### config.mk
export PLATFORM = ihp-sg13g2
export DESIGN_NAME = tone_decoder
export DESIGN_NICKNAME = d
export VERILOG_FILES = /design/src/rtl/tone_decoder.sv
export SDC_FILE = /design/constraint.sdc
export NUM_CORES = 1
export LEC_CHECK = 0
export ABC_AREA = 1
export BUFFER_PORTS_ARGS = -buffer_cell sg13g2_buf_4
export CAP_MARGIN = 20
export CORE_MARGIN = 35
export CORE_UTILIZATION = 41
export CTS_CLUSTER_DIAMETER = 30
export CTS_CLUSTER_SIZE = 6
export DETAILED_ROUTE_END_ITERATION = 7
export GPL_ROUTABILITY_DRIVEN = 1
export SLEW_MARGIN = 40
export SYNTH_ARGS = -nofsm -noshare
export SYNTH_HDL_FRONTEND = slang
export SYNTH_SLANG_ARGS = --single-unit
### constraint.sdc
create_clock -name clk -period 2.33 [get_ports clk]
set_clock_uncertainty 0.05 [all_clocks]
set_input_delay 0.3495 -clock clk [delete_from_list [all_inputs] [get_ports clk]]
set_output_delay 0.3495 -clock clk [all_outputs]
set_load 0.01 [all_outputs]
### src/rtl/tone_decoder.sv
`default_nettype none
// ============================================================================
// tone_decoder : measures a square-wave tone period and locks it to a note
// Rev 1.0
// ============================================================================
module tone_decoder #(
  parameter int TIMEOUT    = 131071,
  parameter int MIN_PERIOD = 18000,
  parameter int MAX_PERIOD = 40000,
  parameter int B_CD       = 36137,
  parameter int B_DE       = 32195,
  parameter int B_EF       = 29486,
  parameter int B_FG       = 27073,
  parameter int B_GA       = 24119,
  parameter int B_AB       = 21488
) (
  input  logic        clk,
  input  logic        rst_n,
  input  logic        tone_in,
  output logic [16:0] period,
  output logic        period_valid,
  output logic [2:0]  note,
  output logic        locked,
  output logic        silent,
  output logic [7:0]  led
);

  localparam logic [16:0] C_TIMEOUT_M1 = 17'(TIMEOUT - 1);
  localparam logic [16:0] C_MIN        = 17'(MIN_PERIOD);
  localparam logic [16:0] C_MAX        = 17'(MAX_PERIOD);
  localparam logic [16:0] C_BCD        = 17'(B_CD);
  localparam logic [16:0] C_BDE        = 17'(B_DE);
  localparam logic [16:0] C_BEF        = 17'(B_EF);
  localparam logic [16:0] C_BFG        = 17'(B_FG);
  localparam logic [16:0] C_BGA        = 17'(B_GA);
  localparam logic [16:0] C_BAB        = 17'(B_AB);
  localparam logic [16:0] C_CNT_MAX    = 17'h1FFFF;
  localparam logic [2:0]  C_UNKNOWN    = 3'd7;

  typedef enum logic [1:0] {
    SILENT  = 2'd0,
    FIRST   = 2'd1,
    MEASURE = 2'd2
  } state_t;

  state_t      r_state;
  logic        r_sync1;
  logic        r_sync2;
  logic        r_sync3;
  logic        r_edge;
  logic [16:0] r_count;
  logic [2:0]  r_cand;
  logic        r_cand_valid;

  logic [16:0] w_meas;
  logic [2:0]  w_class;
  logic        w_timeout;

  function automatic logic [2:0] classify(input logic [16:0] p);
    if (p < C_MIN || p > C_MAX) return C_UNKNOWN;
    else if (p >= C_BCD)        return 3'd0;
    else if (p >= C_BDE)        return 3'd1;
    else if (p >= C_BEF)        return 3'd2;
    else if (p >= C_BFG)        return 3'd3;
    else if (p >= C_BGA)        return 3'd4;
    else if (p >= C_BAB)        return 3'd5;
    else                        return 3'd6;
  endfunction

  function automatic logic [6:0] seg7(input logic [2:0] n);
    case (n)
      3'd0:    return 7'h39;
      3'd1:    return 7'h5E;
      3'd2:    return 7'h79;
      3'd3:    return 7'h71;
      3'd4:    return 7'h6F;
      3'd5:    return 7'h77;
      3'd6:    return 7'h7C;
      default: return 7'h40;
    endcase
  endfunction

  // The counter holds (distance - 1) at the edge cycle since it clears to 0.
  always_comb begin
    w_meas    = (r_count == C_CNT_MAX) ? C_CNT_MAX : r_count + 17'd1;
    w_class   = classify(w_meas);
    w_timeout = (r_count == C_TIMEOUT_M1);
  end

  always_ff @(posedge clk) begin
    if (!rst_n) begin
      r_state      <= SILENT;
      r_sync1      <= 1'b0;
      r_sync2      <= 1'b0;
      r_sync3      <= 1'b0;
      r_edge       <= 1'b0;
      r_count      <= 17'd0;
      r_cand       <= C_UNKNOWN;
      r_cand_valid <= 1'b0;
      period       <= 17'd0;
      period_valid <= 1'b0;
      note         <= C_UNKNOWN;
      locked       <= 1'b0;
      silent       <= 1'b1;
      led          <= 8'h00;
    end else begin
      r_sync1      <= tone_in;
      r_sync2      <= r_sync1;
      r_sync3      <= r_sync2;
      r_edge       <= r_sync2 & ~r_sync3;
      period_valid <= 1'b0;

      if (r_edge) begin
        r_count <= 17'd0;
        case (r_state)
          SILENT: begin
            r_state <= FIRST;
            silent  <= 1'b0;
          end
          default: begin
            r_state      <= MEASURE;
            period       <= w_meas;
            period_valid <= 1'b1;
            r_cand       <= w_class;
            r_cand_valid <= 1'b1;
            if (r_cand_valid && (w_class == r_cand)) begin
              note   <= w_class;
              locked <= 1'b1;
              led    <= {1'b1, seg7(w_class)};
            end
          end
        endcase
      end else begin
        if (r_count != C_CNT_MAX) r_count <= r_count + 17'd1;
        if (w_timeout) begin
          r_state      <= SILENT;
          silent       <= 1'b1;
          locked       <= 1'b0;
          note         <= C_UNKNOWN;
          led          <= 8'h00;
          r_cand_valid <= 1'b0;
        end
      end
    end
  end

endmodule
`default_nettype wire

==> results by group, run 1 <==
Final layout
  – Share of layout cells above drive strength 1: 0.229
  – Nets: 622
  – Area Growth Syn to Fin: 31.1%
  – Number of antenna diodes: 0
  – Commonest non-fill, non-tap cell in the layout: nand2_1
  – Filler cells: 823
  – Cell Count, Final, Fillers Out: 624
  – Fin area: 0.00799 mm²
  – Commonest non-fill, non-tap cells in the layout: 78 x nand2_1, 57 x tiehi, 57 x buf_1

STA
  – Final worst path period need: 2.29 ns
  – Fin crit share: 0.983
  – Final hold violation count: 0
  – RSZ-0062 raised after global routing: true
  – Final count of negative-setup-slack endpoints: 0
  – Fmax: 436 MHz
  – Max-fanout violation count: 1
  – Worst Max-Slew Pin Slew: 0.232 ns
  – Max_slew headroom: 0.907
  – Max Slew Vio Count: 0

Pwr
  – Cell-internal power: 1860 µW
  – Sw Pwr: 343 µW
  – Clk network pwr share: 0.374
  – Seq pwr share: 0.600
  – Worst vdd ir: 9.98 mV
  – Gate power share: 0.026
  – Leakage Power: 0.431 µW
  – Total power: 2200 µW
  – Sw Ratio: 0.156
  – Cell Pwr Density: 276 mW/mm²

CTS
  – CTS Buffer Depth: 2
  – CTS Buf Count: 17
  – Sink Count: 57
  – Hold-fix buffers at CTS: 0
  – H-tree depth: 4
  – Clock Latency Late Sink: 0.33 ns
  – Clock slew at reported path FFs: 0.03 ns
  – Root Buffer: buf_4
  – TritonCTS clock tree: built

Logic synthesis
  – Main combinational cell family by area after synthesis: simple AND/OR/NAND/NOR gates
  – Simple-gate share of the synthesized area: 0.367
  – Post-Syn Instances: 454
  – Ys Warns: 1
  – Post-synthesis compound-gate area fraction: 0.0977
  – Xor and xnor fraction of the mapped netlist area: 0.00715
  – Count of cell types in the netlist: 27
  – Seq/Total Area, Yosys: 0.458
  – Mapped Area: 0.00609 mm²
  – Synth Register Bits: 57
  – Syn_area_per_cell: 13.4 µm²
  – Post-synthesis mux area share: 0

Outcome
  – Failing checks: max-fanout violations
  – Outcome: complete, but fails checks

GRT
  – First-pass GRT wire length: 19.6 mm
  – Initial antenna violation count: 0
  – Largest net degree at the start of global routing: 17
  – Number of global-route vias before repair: 3254
  – GRT Total Usage: 0.0467
  – Grt total ovfl: 0

Place
  – Placed cell area: 0.00721 mm²
  – Hpwl dp: 10.3 mm
  – Placed cells: 578
  – Input/output buffers: 33
  – Gpl congestion: 0.491

Setup path
  – Crit path launch type: flop
  – Critical path arrival: 2.46 ns
  – Setup crit end kind: flop
  – Req. time, crit path: 2.50 ns
  – Crit Path Max Fanout: 8
  – Worst Reg-to-Reg Cells: 22
  – Kind of critical path: flop to flop
  – Register-to-register setup slack: 0.04 ns

Route
  – Vias/cell: 5.17
  – Routed length per placed instance: 20.5 µm
  – # DRC: 0
  – DRT antenna net count: 0
  – Wirelength, routed: 12.8 mm
  – Drt first pass iters: 4
  – Via count: 3225
  – Initial DRC Count: 160

Floorplan
  – Die area: 0.0368 mm²
  – Die X: 192 µm
  – Initial core utilization: 0.428
  – Die Span Y: 192 µm
  – Core Area: 0.0142 mm²
  – IO Count: 34
  – # Taps: 0
  – Std-Cell Rows: 31

Min path
  – Hold Crit Depth: 3
  – Worst hold path class: input port to flop

Run
  – Max Cap Viol: 0
## flip-flops by register name, indices dropped and copies added, names as in the netlist, 2 cells and up
signal	cells
period	17
note	3
led	7
r_count	17
r_cand	3
r_state	2
## per-layer routing
metal | global-route usage | up-vias | wire length (µm)
Metal1 | - | 1766 | -
Metal2 | 0.108 | 1379 | 6590
Metal3 | 0.0813 | 80 | 5750
Metal4 | 0 | 0 | 453
Metal5 | 0 | - | 0
## critical path: stages, from the launching register on
cell and delay, ns:
dfrbpq_2 0.19, nand2_2 0.06, nor2_2 0.11, nand2_2 0.13, nor2_2 0.09, nand2_2 0.10
buf_4 0.12, nand2_1 0.08, nor2_2 0.06, nand2_2 0.05, nand3_1 0.10, o21ai_1 0.11
a21oi_1 0.09, nor2_2 0.11, buf_2 0.12, nand2_2 0.08, nand2b_2 0.04, nand3_1 0.16
nand2_2 0.10, buf_2 0.11, inv_4 0.03, nor2_2 0.05, nor2_2 0.04
## worst paths after layout
path,start,end
worst min-delay path,tone_in,r_sync1
worst min register to register,r_sync3,r_edge
worst max-delay path,r_count[4],led[4]
worst max register to register,r_count[4],led[4]
## per-stage QoR
step	setup TNS (ns)	utilization	setup slack [ns]	hold WS, ns
6_report	0	0.561	0.0388	0.114
5_1_grt	-1.42	0.561	-0.147	0.0929
4_1_cts	0	0.541	0.00103	0.103
3_5_place_dp	-0.490	0.506	-0.0610	0.175
3_3_place_gp	-0.158	0.506	-0.0288	0.173
2_1_floorplan	0	-	0.279	0.169
## power by group through the flow
stage | Combinational [µW] | Clock, µW | Sequential (µW)
floorplan | 37.6 | 0 | 1330
global placement | 53.5 | 0 | 1330
detailed placement | 54.3 | 0 | 1330
CTS | 54.5 | 842 | 1320
global route | 64.3 | 889 | 1320
finish | 56.6 | 824 | 1320
## logic make-up (layout without fill, tap and decap cells)
family,count (synthesis),in the layout
other,1,57
AO/OA/AOI/OAI,64,64
buffers and inverters,63,177
XOR/XNOR,3,3
flip-flops,57,57
AND/OR/NAND/NOR,266,266
## Yosys cell counts, drive strengths merged
library cell,instances,share of area
nand2,117,0.15
nor2,69,0.088
dfrbpq,57,0.46
inv,51,0.046
a21oi,35,0.053
nand3,31,0.046
o21ai,27,0.040
nand2b,18,0.029
nor3,15,0.025
buf,12,0.022
nor2b,12,0.019
nand3b,2,0.0042
nand4,2,0.0036
xnor2,2,0.0048
a21o,1,0.0021
a221oi,1,0.0024
tiehi,1,0.0012
xor2,1,0.0024
## timing repair
| action | CTS | global route |
|---|---|---|
| resized for setup | 4 | 45 |
| pin swaps | 5 | 26 |
| setup buffers | 6 | 16 |
| endpoints found under the setup margin | 11 | 11 |
## area by class of cell
class | instances | area (µm²) | share of cell area
Sequential cell | 57 | 2800 | 0.351
Multi-Input combinational cell | 333 | 3000 | 0.376
Inverter | 51 | 292 | 0.0366
Clock inverter | 7 | 38.1 | 0.00477
Clock buffer | 17 | 392 | 0.0491
Tie cell | 57 | 414 | 0.0518
Timing Repair Buffer | 102 | 1050 | 0.132
(Power assumes the default switching activity.)
==> inputs of run 2 (changes only) <==
--- a/config.mk
+++ b/config.mk
@@ -9,7 +9,7 @@
 export BUFFER_PORTS_ARGS = -buffer_cell sg13g2_buf_4
 export CAP_MARGIN = 20
 export CORE_MARGIN = 35
-export CORE_UTILIZATION = 41
+export CORE_UTILIZATION = 25
 export CTS_CLUSTER_DIAMETER = 30
 export CTS_CLUSTER_SIZE = 6
 export DETAILED_ROUTE_END_ITERATION = 7
==> results by group, run 2 (same netlist as run 1, synthesis figures left out) <==
Route
  – # DRC: 0 (unchanged)
  – WL Metal3: 5.39 mm (was 5.75 mm)
  – Routed length per placed instance: 20.0 µm (was 20.5 µm)
  – DRT Metal2 WL: 7.08 mm (was 6.59 mm)
  – Drt first pass iters: 4 (unchanged)
  – Vias/cell: 5.15 (was 5.17)
  – DRT antenna net count: 0 (unchanged)
  – Initial DRC Count: 183 (was 160)
  – Wirelength, routed: 12.7 mm (was 12.8 mm)
  – Top routing layer in use: Metal4 (unchanged)
  – Via count: 3284 (was 3225)
  – Metal4 wire length: 262 µm (was 453 µm)

Min path
  – Min-delay src: tone_in (unchanged)
  – Worst hold path class: input port to flop (unchanged)
  – Worst Hold End: r_sync1 (unchanged)
  – Hold Crit Depth: 3 (unchanged)

Setup path
  – Critical path arrival: 2.42 ns (was 2.46 ns)
  – Crit Path Max Fanout: 7 (was 8)
  – Worst Reg-to-Reg Cells: 28 (was 22)
  – Reg2reg start: r_count[7] (was r_count[4])
  – Setup crit end kind: flop (unchanged)
  – Req. time, crit path: 2.46 ns (was 2.50 ns)
  – Crit path launch type: flop (unchanged)
  – Kind of critical path: flop to flop (unchanged)
  – CP max stage cell: dfrbpq_1 (was dfrbpq_2)
  – Most used cell along the critical path: nand2_2
  – Max stage delay on crit path: 0.19 ns (about the same)
  – Register-to-register setup slack: 0.04 ns (about the same)
  – Critical R2R Capture: led[4] (unchanged)

Outcome
  – Outcome: complete, but fails checks (unchanged)
  – Failing checks: max-fanout violations (unchanged)

Place
  – DP Worst Slack: 0.00241 ns (was -0.0610 ns)
  – Gpl congestion: 0.481 (was 0.491)
  – Input/output buffers: 33 (unchanged)
  – Hpwl dp: 10.1 mm (was 10.3 mm)
  – Placed cells: 599 (was 578)

Final layout
  – Number of antenna diodes: 0 (unchanged)
  – Nets: 636 (was 622)
  – Commonest non-fill, non-tap cells in the layout: 79 x nand2_1, 71 x buf_1, 57 x tiehi (was 78 x nand2_1, 57 x tiehi, 57 x buf_1)
  – Top Registers: period (17), r_count (17), led (7) (unchanged)
  – Cell Count, Final, Fillers Out: 638 (was 624)
  – Commonest non-fill, non-tap cell in the layout: nand2_1 (unchanged)
  – Share of layout cells above drive strength 1: 0.219 (was 0.229)
  – Area Growth Syn to Fin: 39.2% (was 31.1%)

STA
  – Max-fanout violation count: 1 (unchanged)
  – Fin crit share: 0.985 (was 0.983)
  – Min setup slack post-route: 0.0354 ns (was 0.0388 ns)
  – Worst Max-Slew Pin Slew: 0.231 ns (was 0.232 ns)
  – RSZ-0062 raised after global routing: true (unchanged)
  – Final worst path period need: 2.29 ns (about the same)
  – Final count of negative-setup-slack endpoints: 0 (unchanged)
  – Fmax: 436 MHz (about the same)
  – Final hold violation count: 0 (unchanged)
  – Max Slew Vio Count: 0 (unchanged)
  – Max_slew headroom: 0.908 (was 0.907)

GRT
  – GRT Total Usage: 0.0328 (was 0.0467)
  – Number of global-route vias before repair: 3219 (was 3254)
  – Largest net degree at the start of global routing: 17 (unchanged)
  – Grt total ovfl: 0 (unchanged)
  – First-pass GRT wire length: 19.4 mm (was 19.6 mm)
  – Initial antenna violation count: 0 (unchanged)

CTS
  – Clock slew at reported path FFs: 0.03 ns (about the same)
  – Clock Latency Late Sink: 0.30 ns (was 0.33 ns)
  – H-tree depth: 4 (unchanged)
  – Root Buffer: buf_8 (was buf_4)
  – CTS Buffer Depth: 2 (unchanged)
  – Sink Count: 57 (unchanged)
  – CTS Buf Count: 17 (unchanged)
  – Hold-fix buffers at CTS: 0 (unchanged)
  – TritonCTS clock tree: built (unchanged)

Floorplan
  – Initial core utilization: 0.258 (was 0.428)
  – # Taps: 0 (unchanged)
  – Die X: 226 µm (was 192 µm)
  – Core Area: 0.0236 mm² (was 0.0142 mm²)
  – Std-Cell Rows: 40 (was 31)
  – Die Span Y: 226 µm (was 192 µm)
  – Die area: 0.0511 mm² (was 0.0368 mm²)
  – IO Count: 34 (unchanged)

Run
  – Max Cap Viol: 0 (unchanged)

Pwr
  – Cell Pwr Density: 329 mW/mm² (was 276 mW/mm²)
  – Leakage Power: 0.988 µW (was 0.431 µW)
  – Worst vdd ir: 4.89 mV (was 9.98 mV)
==> run 2: cell types whose count changed in the layout (fill, tap and decap cells not counted), sizes merged <==
cell  change
buf      +14
==> run 2: what timing repair did <==
item	in CTS	in global routing
endpoints found under the hold margin	0	0
pin swaps	1	23
setup endpoints to repair	5	11
resized for setup	4	45
setup buffers	0	15
==> run 2: layout make-up <==
| cell class | instances | area, µm² |
|---|---|---|
| flip-flops and latches | 57 | 2800 |
| repair buffers | 116 | 1190 |
| clock inverters | 7 | 38.1 |
| clock buffers | 17 | 749 |
| inverters | 51 | 288 |
| multi-input cells | 333 | 3010 |
| fillers | 1562 | 15100 |
| tie cells | 57 | 414 |
==> run 2: worst max-delay path: cells and delay by family, from the launching register on <==
kind                   cells  cell delay, ns
AOI/OAI and AO/OA          1            0.07
buffers and inverters      7            0.52
DFF                        1            0.19
and+or+nand+nor           20            1.34
==> run 2: per-layer routing <==
layer,vias to the layer above,GRT usage
Metal1,1792,-
Metal5,-,0
Metal4,0,0
Metal2,1444,0.0819
Metal3,48,0.0523
==> run 2: how the worst max path moves through the flow <==
stage               start      end  slack, ns  cells past startpoint
2_1_floorplan  r_count[4]   led[0]       0.28                     24
3_3_place_gp   r_count[8]   led[4]       0.02                     23
3_5_place_dp   r_count[5]   led[4]      0.002                     22
4_1_cts        r_count[5]   led[6]      0.007                     22
5_1_grt        r_count[4]  note[0]      -0.23                     23
6_report       r_count[7]   led[4]       0.04                     28
==> run 2: power breakdown <==
group,total [µW],internal [µW],switching (µW)
Sequential,1320,1320,2.89
Clock,1410,1030,378
Combinational,56.6,15.9,40.6
Total,2790,2370,421
==> run 2: stage by stage <==
step | hold slack [ns] | util | power [µW] | instance area, µm² | TNS [ns]
6_report | 0.153 | 0.360 | 2790 | 8480 | 0
5_1_grt | 0.138 | 0.360 | 2870 | 8480 | -2.29
4_1_cts | 0.134 | 0.346 | 2810 | 8160 | 0
3_5_place_dp | 0.175 | 0.312 | 1390 | 7360 | 0
3_3_place_gp | 0.172 | 0.312 | 1390 | 7360 | 0
2_1_floorplan | 0.169 | - | 1370 | 6500 | 0
==> inputs of run 3 (changes only) <==
--- a/config.mk
+++ b/config.mk
@@ -14,6 +14,7 @@
 export CTS_CLUSTER_SIZE = 6
 export DETAILED_ROUTE_END_ITERATION = 7
 export GPL_ROUTABILITY_DRIVEN = 1
+export RECOVER_POWER = 25
 export SLEW_MARGIN = 40
 export SYNTH_ARGS = -nofsm -noshare
 export SYNTH_HDL_FRONTEND = slang
==> results by group, run 3 (same netlist as run 1, synthesis figures left out) <==
Outcome
  – Outcome: complete, but fails checks (unchanged)
  – Failing checks: max-fanout violations (unchanged)

Place
  – Gpl congestion: 0.481 (unchanged)
  – Input/output buffers: 33 (unchanged)
  – Hpwl dp: 10.1 mm (unchanged)
  – Placed cells: 599 (unchanged)
  – DP Worst Slack: 0.00241 ns (unchanged)

Pwr
  – Worst vdd ir: 4.89 mV (unchanged)
  – Leakage Power: 0.991 µW (was 0.988 µW)
  – Cell Pwr Density: 333 mW/mm² (was 329 mW/mm²)

STA
  – Worst Max-Slew Pin Slew: 0.227 ns (was 0.231 ns)
  – Final hold violation count: 0 (unchanged)
  – Final TNS setup: 0 ns (unchanged)
  – Final count of negative-setup-slack endpoints: 0 (unchanged)
  – RSZ-0062 raised after global routing: true (unchanged)
  – Max Slew Vio Count: 0 (unchanged)
  – Max_slew headroom: 0.909 (was 0.908)
  – Fin crit share: 0.985 (about the same)
  – Max-fanout violation count: 1 (unchanged)
  – Min setup slack post-route: 0.0342 ns (was 0.0354 ns)
  – Final worst path period need: 2.30 ns (was 2.29 ns)
  – Fmax: 436 MHz (about the same)

Setup path
  – CP max stage cell: dfrbpq_1 (unchanged)
  – Req. time, crit path: 2.46 ns (about the same)
  – Crit Path Max Fanout: 7 (unchanged)
  – Crit path launch type: flop (unchanged)
  – Crit path max-delay family: simple AND/OR/NAND/NOR gates (unchanged)
  – Worst path cell trace: nand2_2, nor2_2, nand2_2, nor3_2, buf_4, nor2_1, nand2_1, inv_1, nand3_1, nor2_1, nor2_1, nand3_1, nand3_1, nand2_2, nand2b_2, nand2_1, nor2_2, nand3_1, buf_2, nand2_2, buf_8, inv_4, nor2_2, nor2_2
  – Critical path arrival: 2.42 ns (about the same)
  – Buffers & Inverters on Critical Path: 5 (was 7)
  – Worst Reg-to-Reg Cells: 24 (was 28)
  – Setup crit end kind: flop (unchanged)
  – Max stage delay on crit path: 0.19 ns (about the same)
  – Crit path depth: 24 (was 28)
  – Kind of critical path: flop to flop (unchanged)

CTS
  – Sink Count: 57 (unchanged)
  – TritonCTS clock tree: built (unchanged)
  – Clock Latency Late Sink: 0.30 ns (about the same)
  – Root Buffer: buf_8 (unchanged)
  – CTS Buf Count: 17 (unchanged)
  – Clock slew at reported path FFs: 0.03 ns (about the same)
  – CTS Buffer Depth: 2 (unchanged)
  – H-tree depth: 4 (unchanged)

Floorplan
  – Die X: 226 µm (unchanged)
  – Die area: 0.0511 mm² (unchanged)
  – Std-Cell Rows: 40 (unchanged)
  – # Taps: 0 (unchanged)
  – IO Count: 34 (unchanged)
  – Die Span Y: 226 µm (unchanged)
  – Core Area: 0.0236 mm² (unchanged)
  – Initial core utilization: 0.258 (unchanged)

Final layout
  – Cell Count, Final, Fillers Out: 638 (unchanged)
  – Number of antenna diodes: 0 (unchanged)
  – Commonest non-fill, non-tap cell in the layout: buf_1 (was nand2_1)
  – Top Registers: period (17), r_count (17), led (7) (unchanged)
  – Commonest non-fill, non-tap cells in the layout: 85 x buf_1, 79 x nand2_1, 57 x tiehi (was 79 x nand2_1, 71 x buf_1, 57 x tiehi)
  – Final Util: 0.355 (was 0.360)
  – Share of layout cells above drive strength 1: 0.197 (was 0.219)
  – Nets: 636 (unchanged)
  – Area Growth Syn to Fin: 37.6% (was 39.2%)

GRT
  – Number of global-route vias before repair: 3219 (unchanged)
  – Largest net degree at the start of global routing: 17 (unchanged)
  – Metal3 Resource Use GR: 0.0523 (unchanged)
  – GRT busiest layer: Metal2 (unchanged)
  – Metal2 GRT Util: 0.0819 (unchanged)
  – Initial antenna violation count: 0 (unchanged)
  – GRT Total Usage: 0.0328 (unchanged)
  – First-pass GRT wire length: 19.4 mm (unchanged)
  – Metal4 Track Usage GR: 0 (unchanged)
  – Grt total ovfl: 0 (unchanged)

Min path
  – Worst hold path class: input port to flop (unchanged)
  – Hold Crit Depth: 3 (unchanged)

Route
  – Routed length per placed instance: 20.0 µm (about the same)
  – Drt first pass iters: 4 (unchanged)
  – Via count: 3287 (was 3284)
  – Initial DRC Count: 197 (was 183)
  – Wirelength, routed: 12.8 mm (was 12.7 mm)
  – # DRC: 0 (unchanged)
  – Vias/cell: 5.15 (about the same)
  – DRT antenna net count: 0 (unchanged)

Run
  – Max Cap Viol: 0 (unchanged)
==> run 3: worst paths after layout <==
path / from / end / slack [ns]
hold / removal: tone_in / r_sync1 / 0.15
setup reg to reg: r_count[7] / led[4] / 0.03
hold reg to reg: r_sync3 / r_edge / 0.19
setup / recovery: r_count[7] / led[4] / 0.03
==> run 3: final cells by class <==
class	count	area, µm²
Multi-Input combinational cell	333	3010
Inverter	51	288
Fill cell	1571	15200
Clock inverter	7	38.1
Tie cell	57	414
Clock buffer	17	749
Timing Repair Buffer	116	1090
Sequential cell	57	2800
==> run 3: per-stage QoR <==
stage	hold slack, ns	total power, µW	instance area [µm²]
2_1_floorplan	0.169	1370	6500
3_3_place_gp	0.172	1390	7360
3_5_place_dp	0.175	1390	7360
4_1_cts	0.134	2810	8160
5_1_grt	0.138	2870	8380
6_report	0.153	2790	8380
==> run 3: power by group <==
part           switching [µW]  internal (µW)
Combinational            40.5           15.4
Clock                     379           1030
Sequential               2.81           1320
==> run 3: timing repair <==
item	4_1_cts	5_1_grt
setup buffers	0	15
endpoints found under the hold margin	0	0
resized for setup	4	45
hold buffers	0	0
setup endpoints to repair	5	11
pin swaps	1	23
==> run 3: routing by layer <==
metal / routed length [µm] / part of all wire
Metal3: 5390 / 0.42
Metal5: 15 / 0.0012
Metal4: 268 / 0.021
Metal2: 7080 / 0.56
==> run 3: worst reg2reg max path: stages, from the launching register on <==
cell and delay, ns:
dfrbpq_1 0.19, nand2_2 0.06, nor2_2 0.11, nand2_2 0.13, nor3_2 0.14, buf_4 0.15
nor2_1 0.08, nand2_1 0.07, inv_1 0.06, nand3_1 0.05, nor2_1 0.05, nor2_1 0.09
nand3_1 0.13, nand3_1 0.11, nand2_2 0.07, nand2b_2 0.03, nand2_1 0.06, nor2_2 0.06
nand3_1 0.10, buf_2 0.12, nand2_2 0.05, buf_8 0.10, inv_4 0.03, nor2_2 0.05
nor2_2 0.03
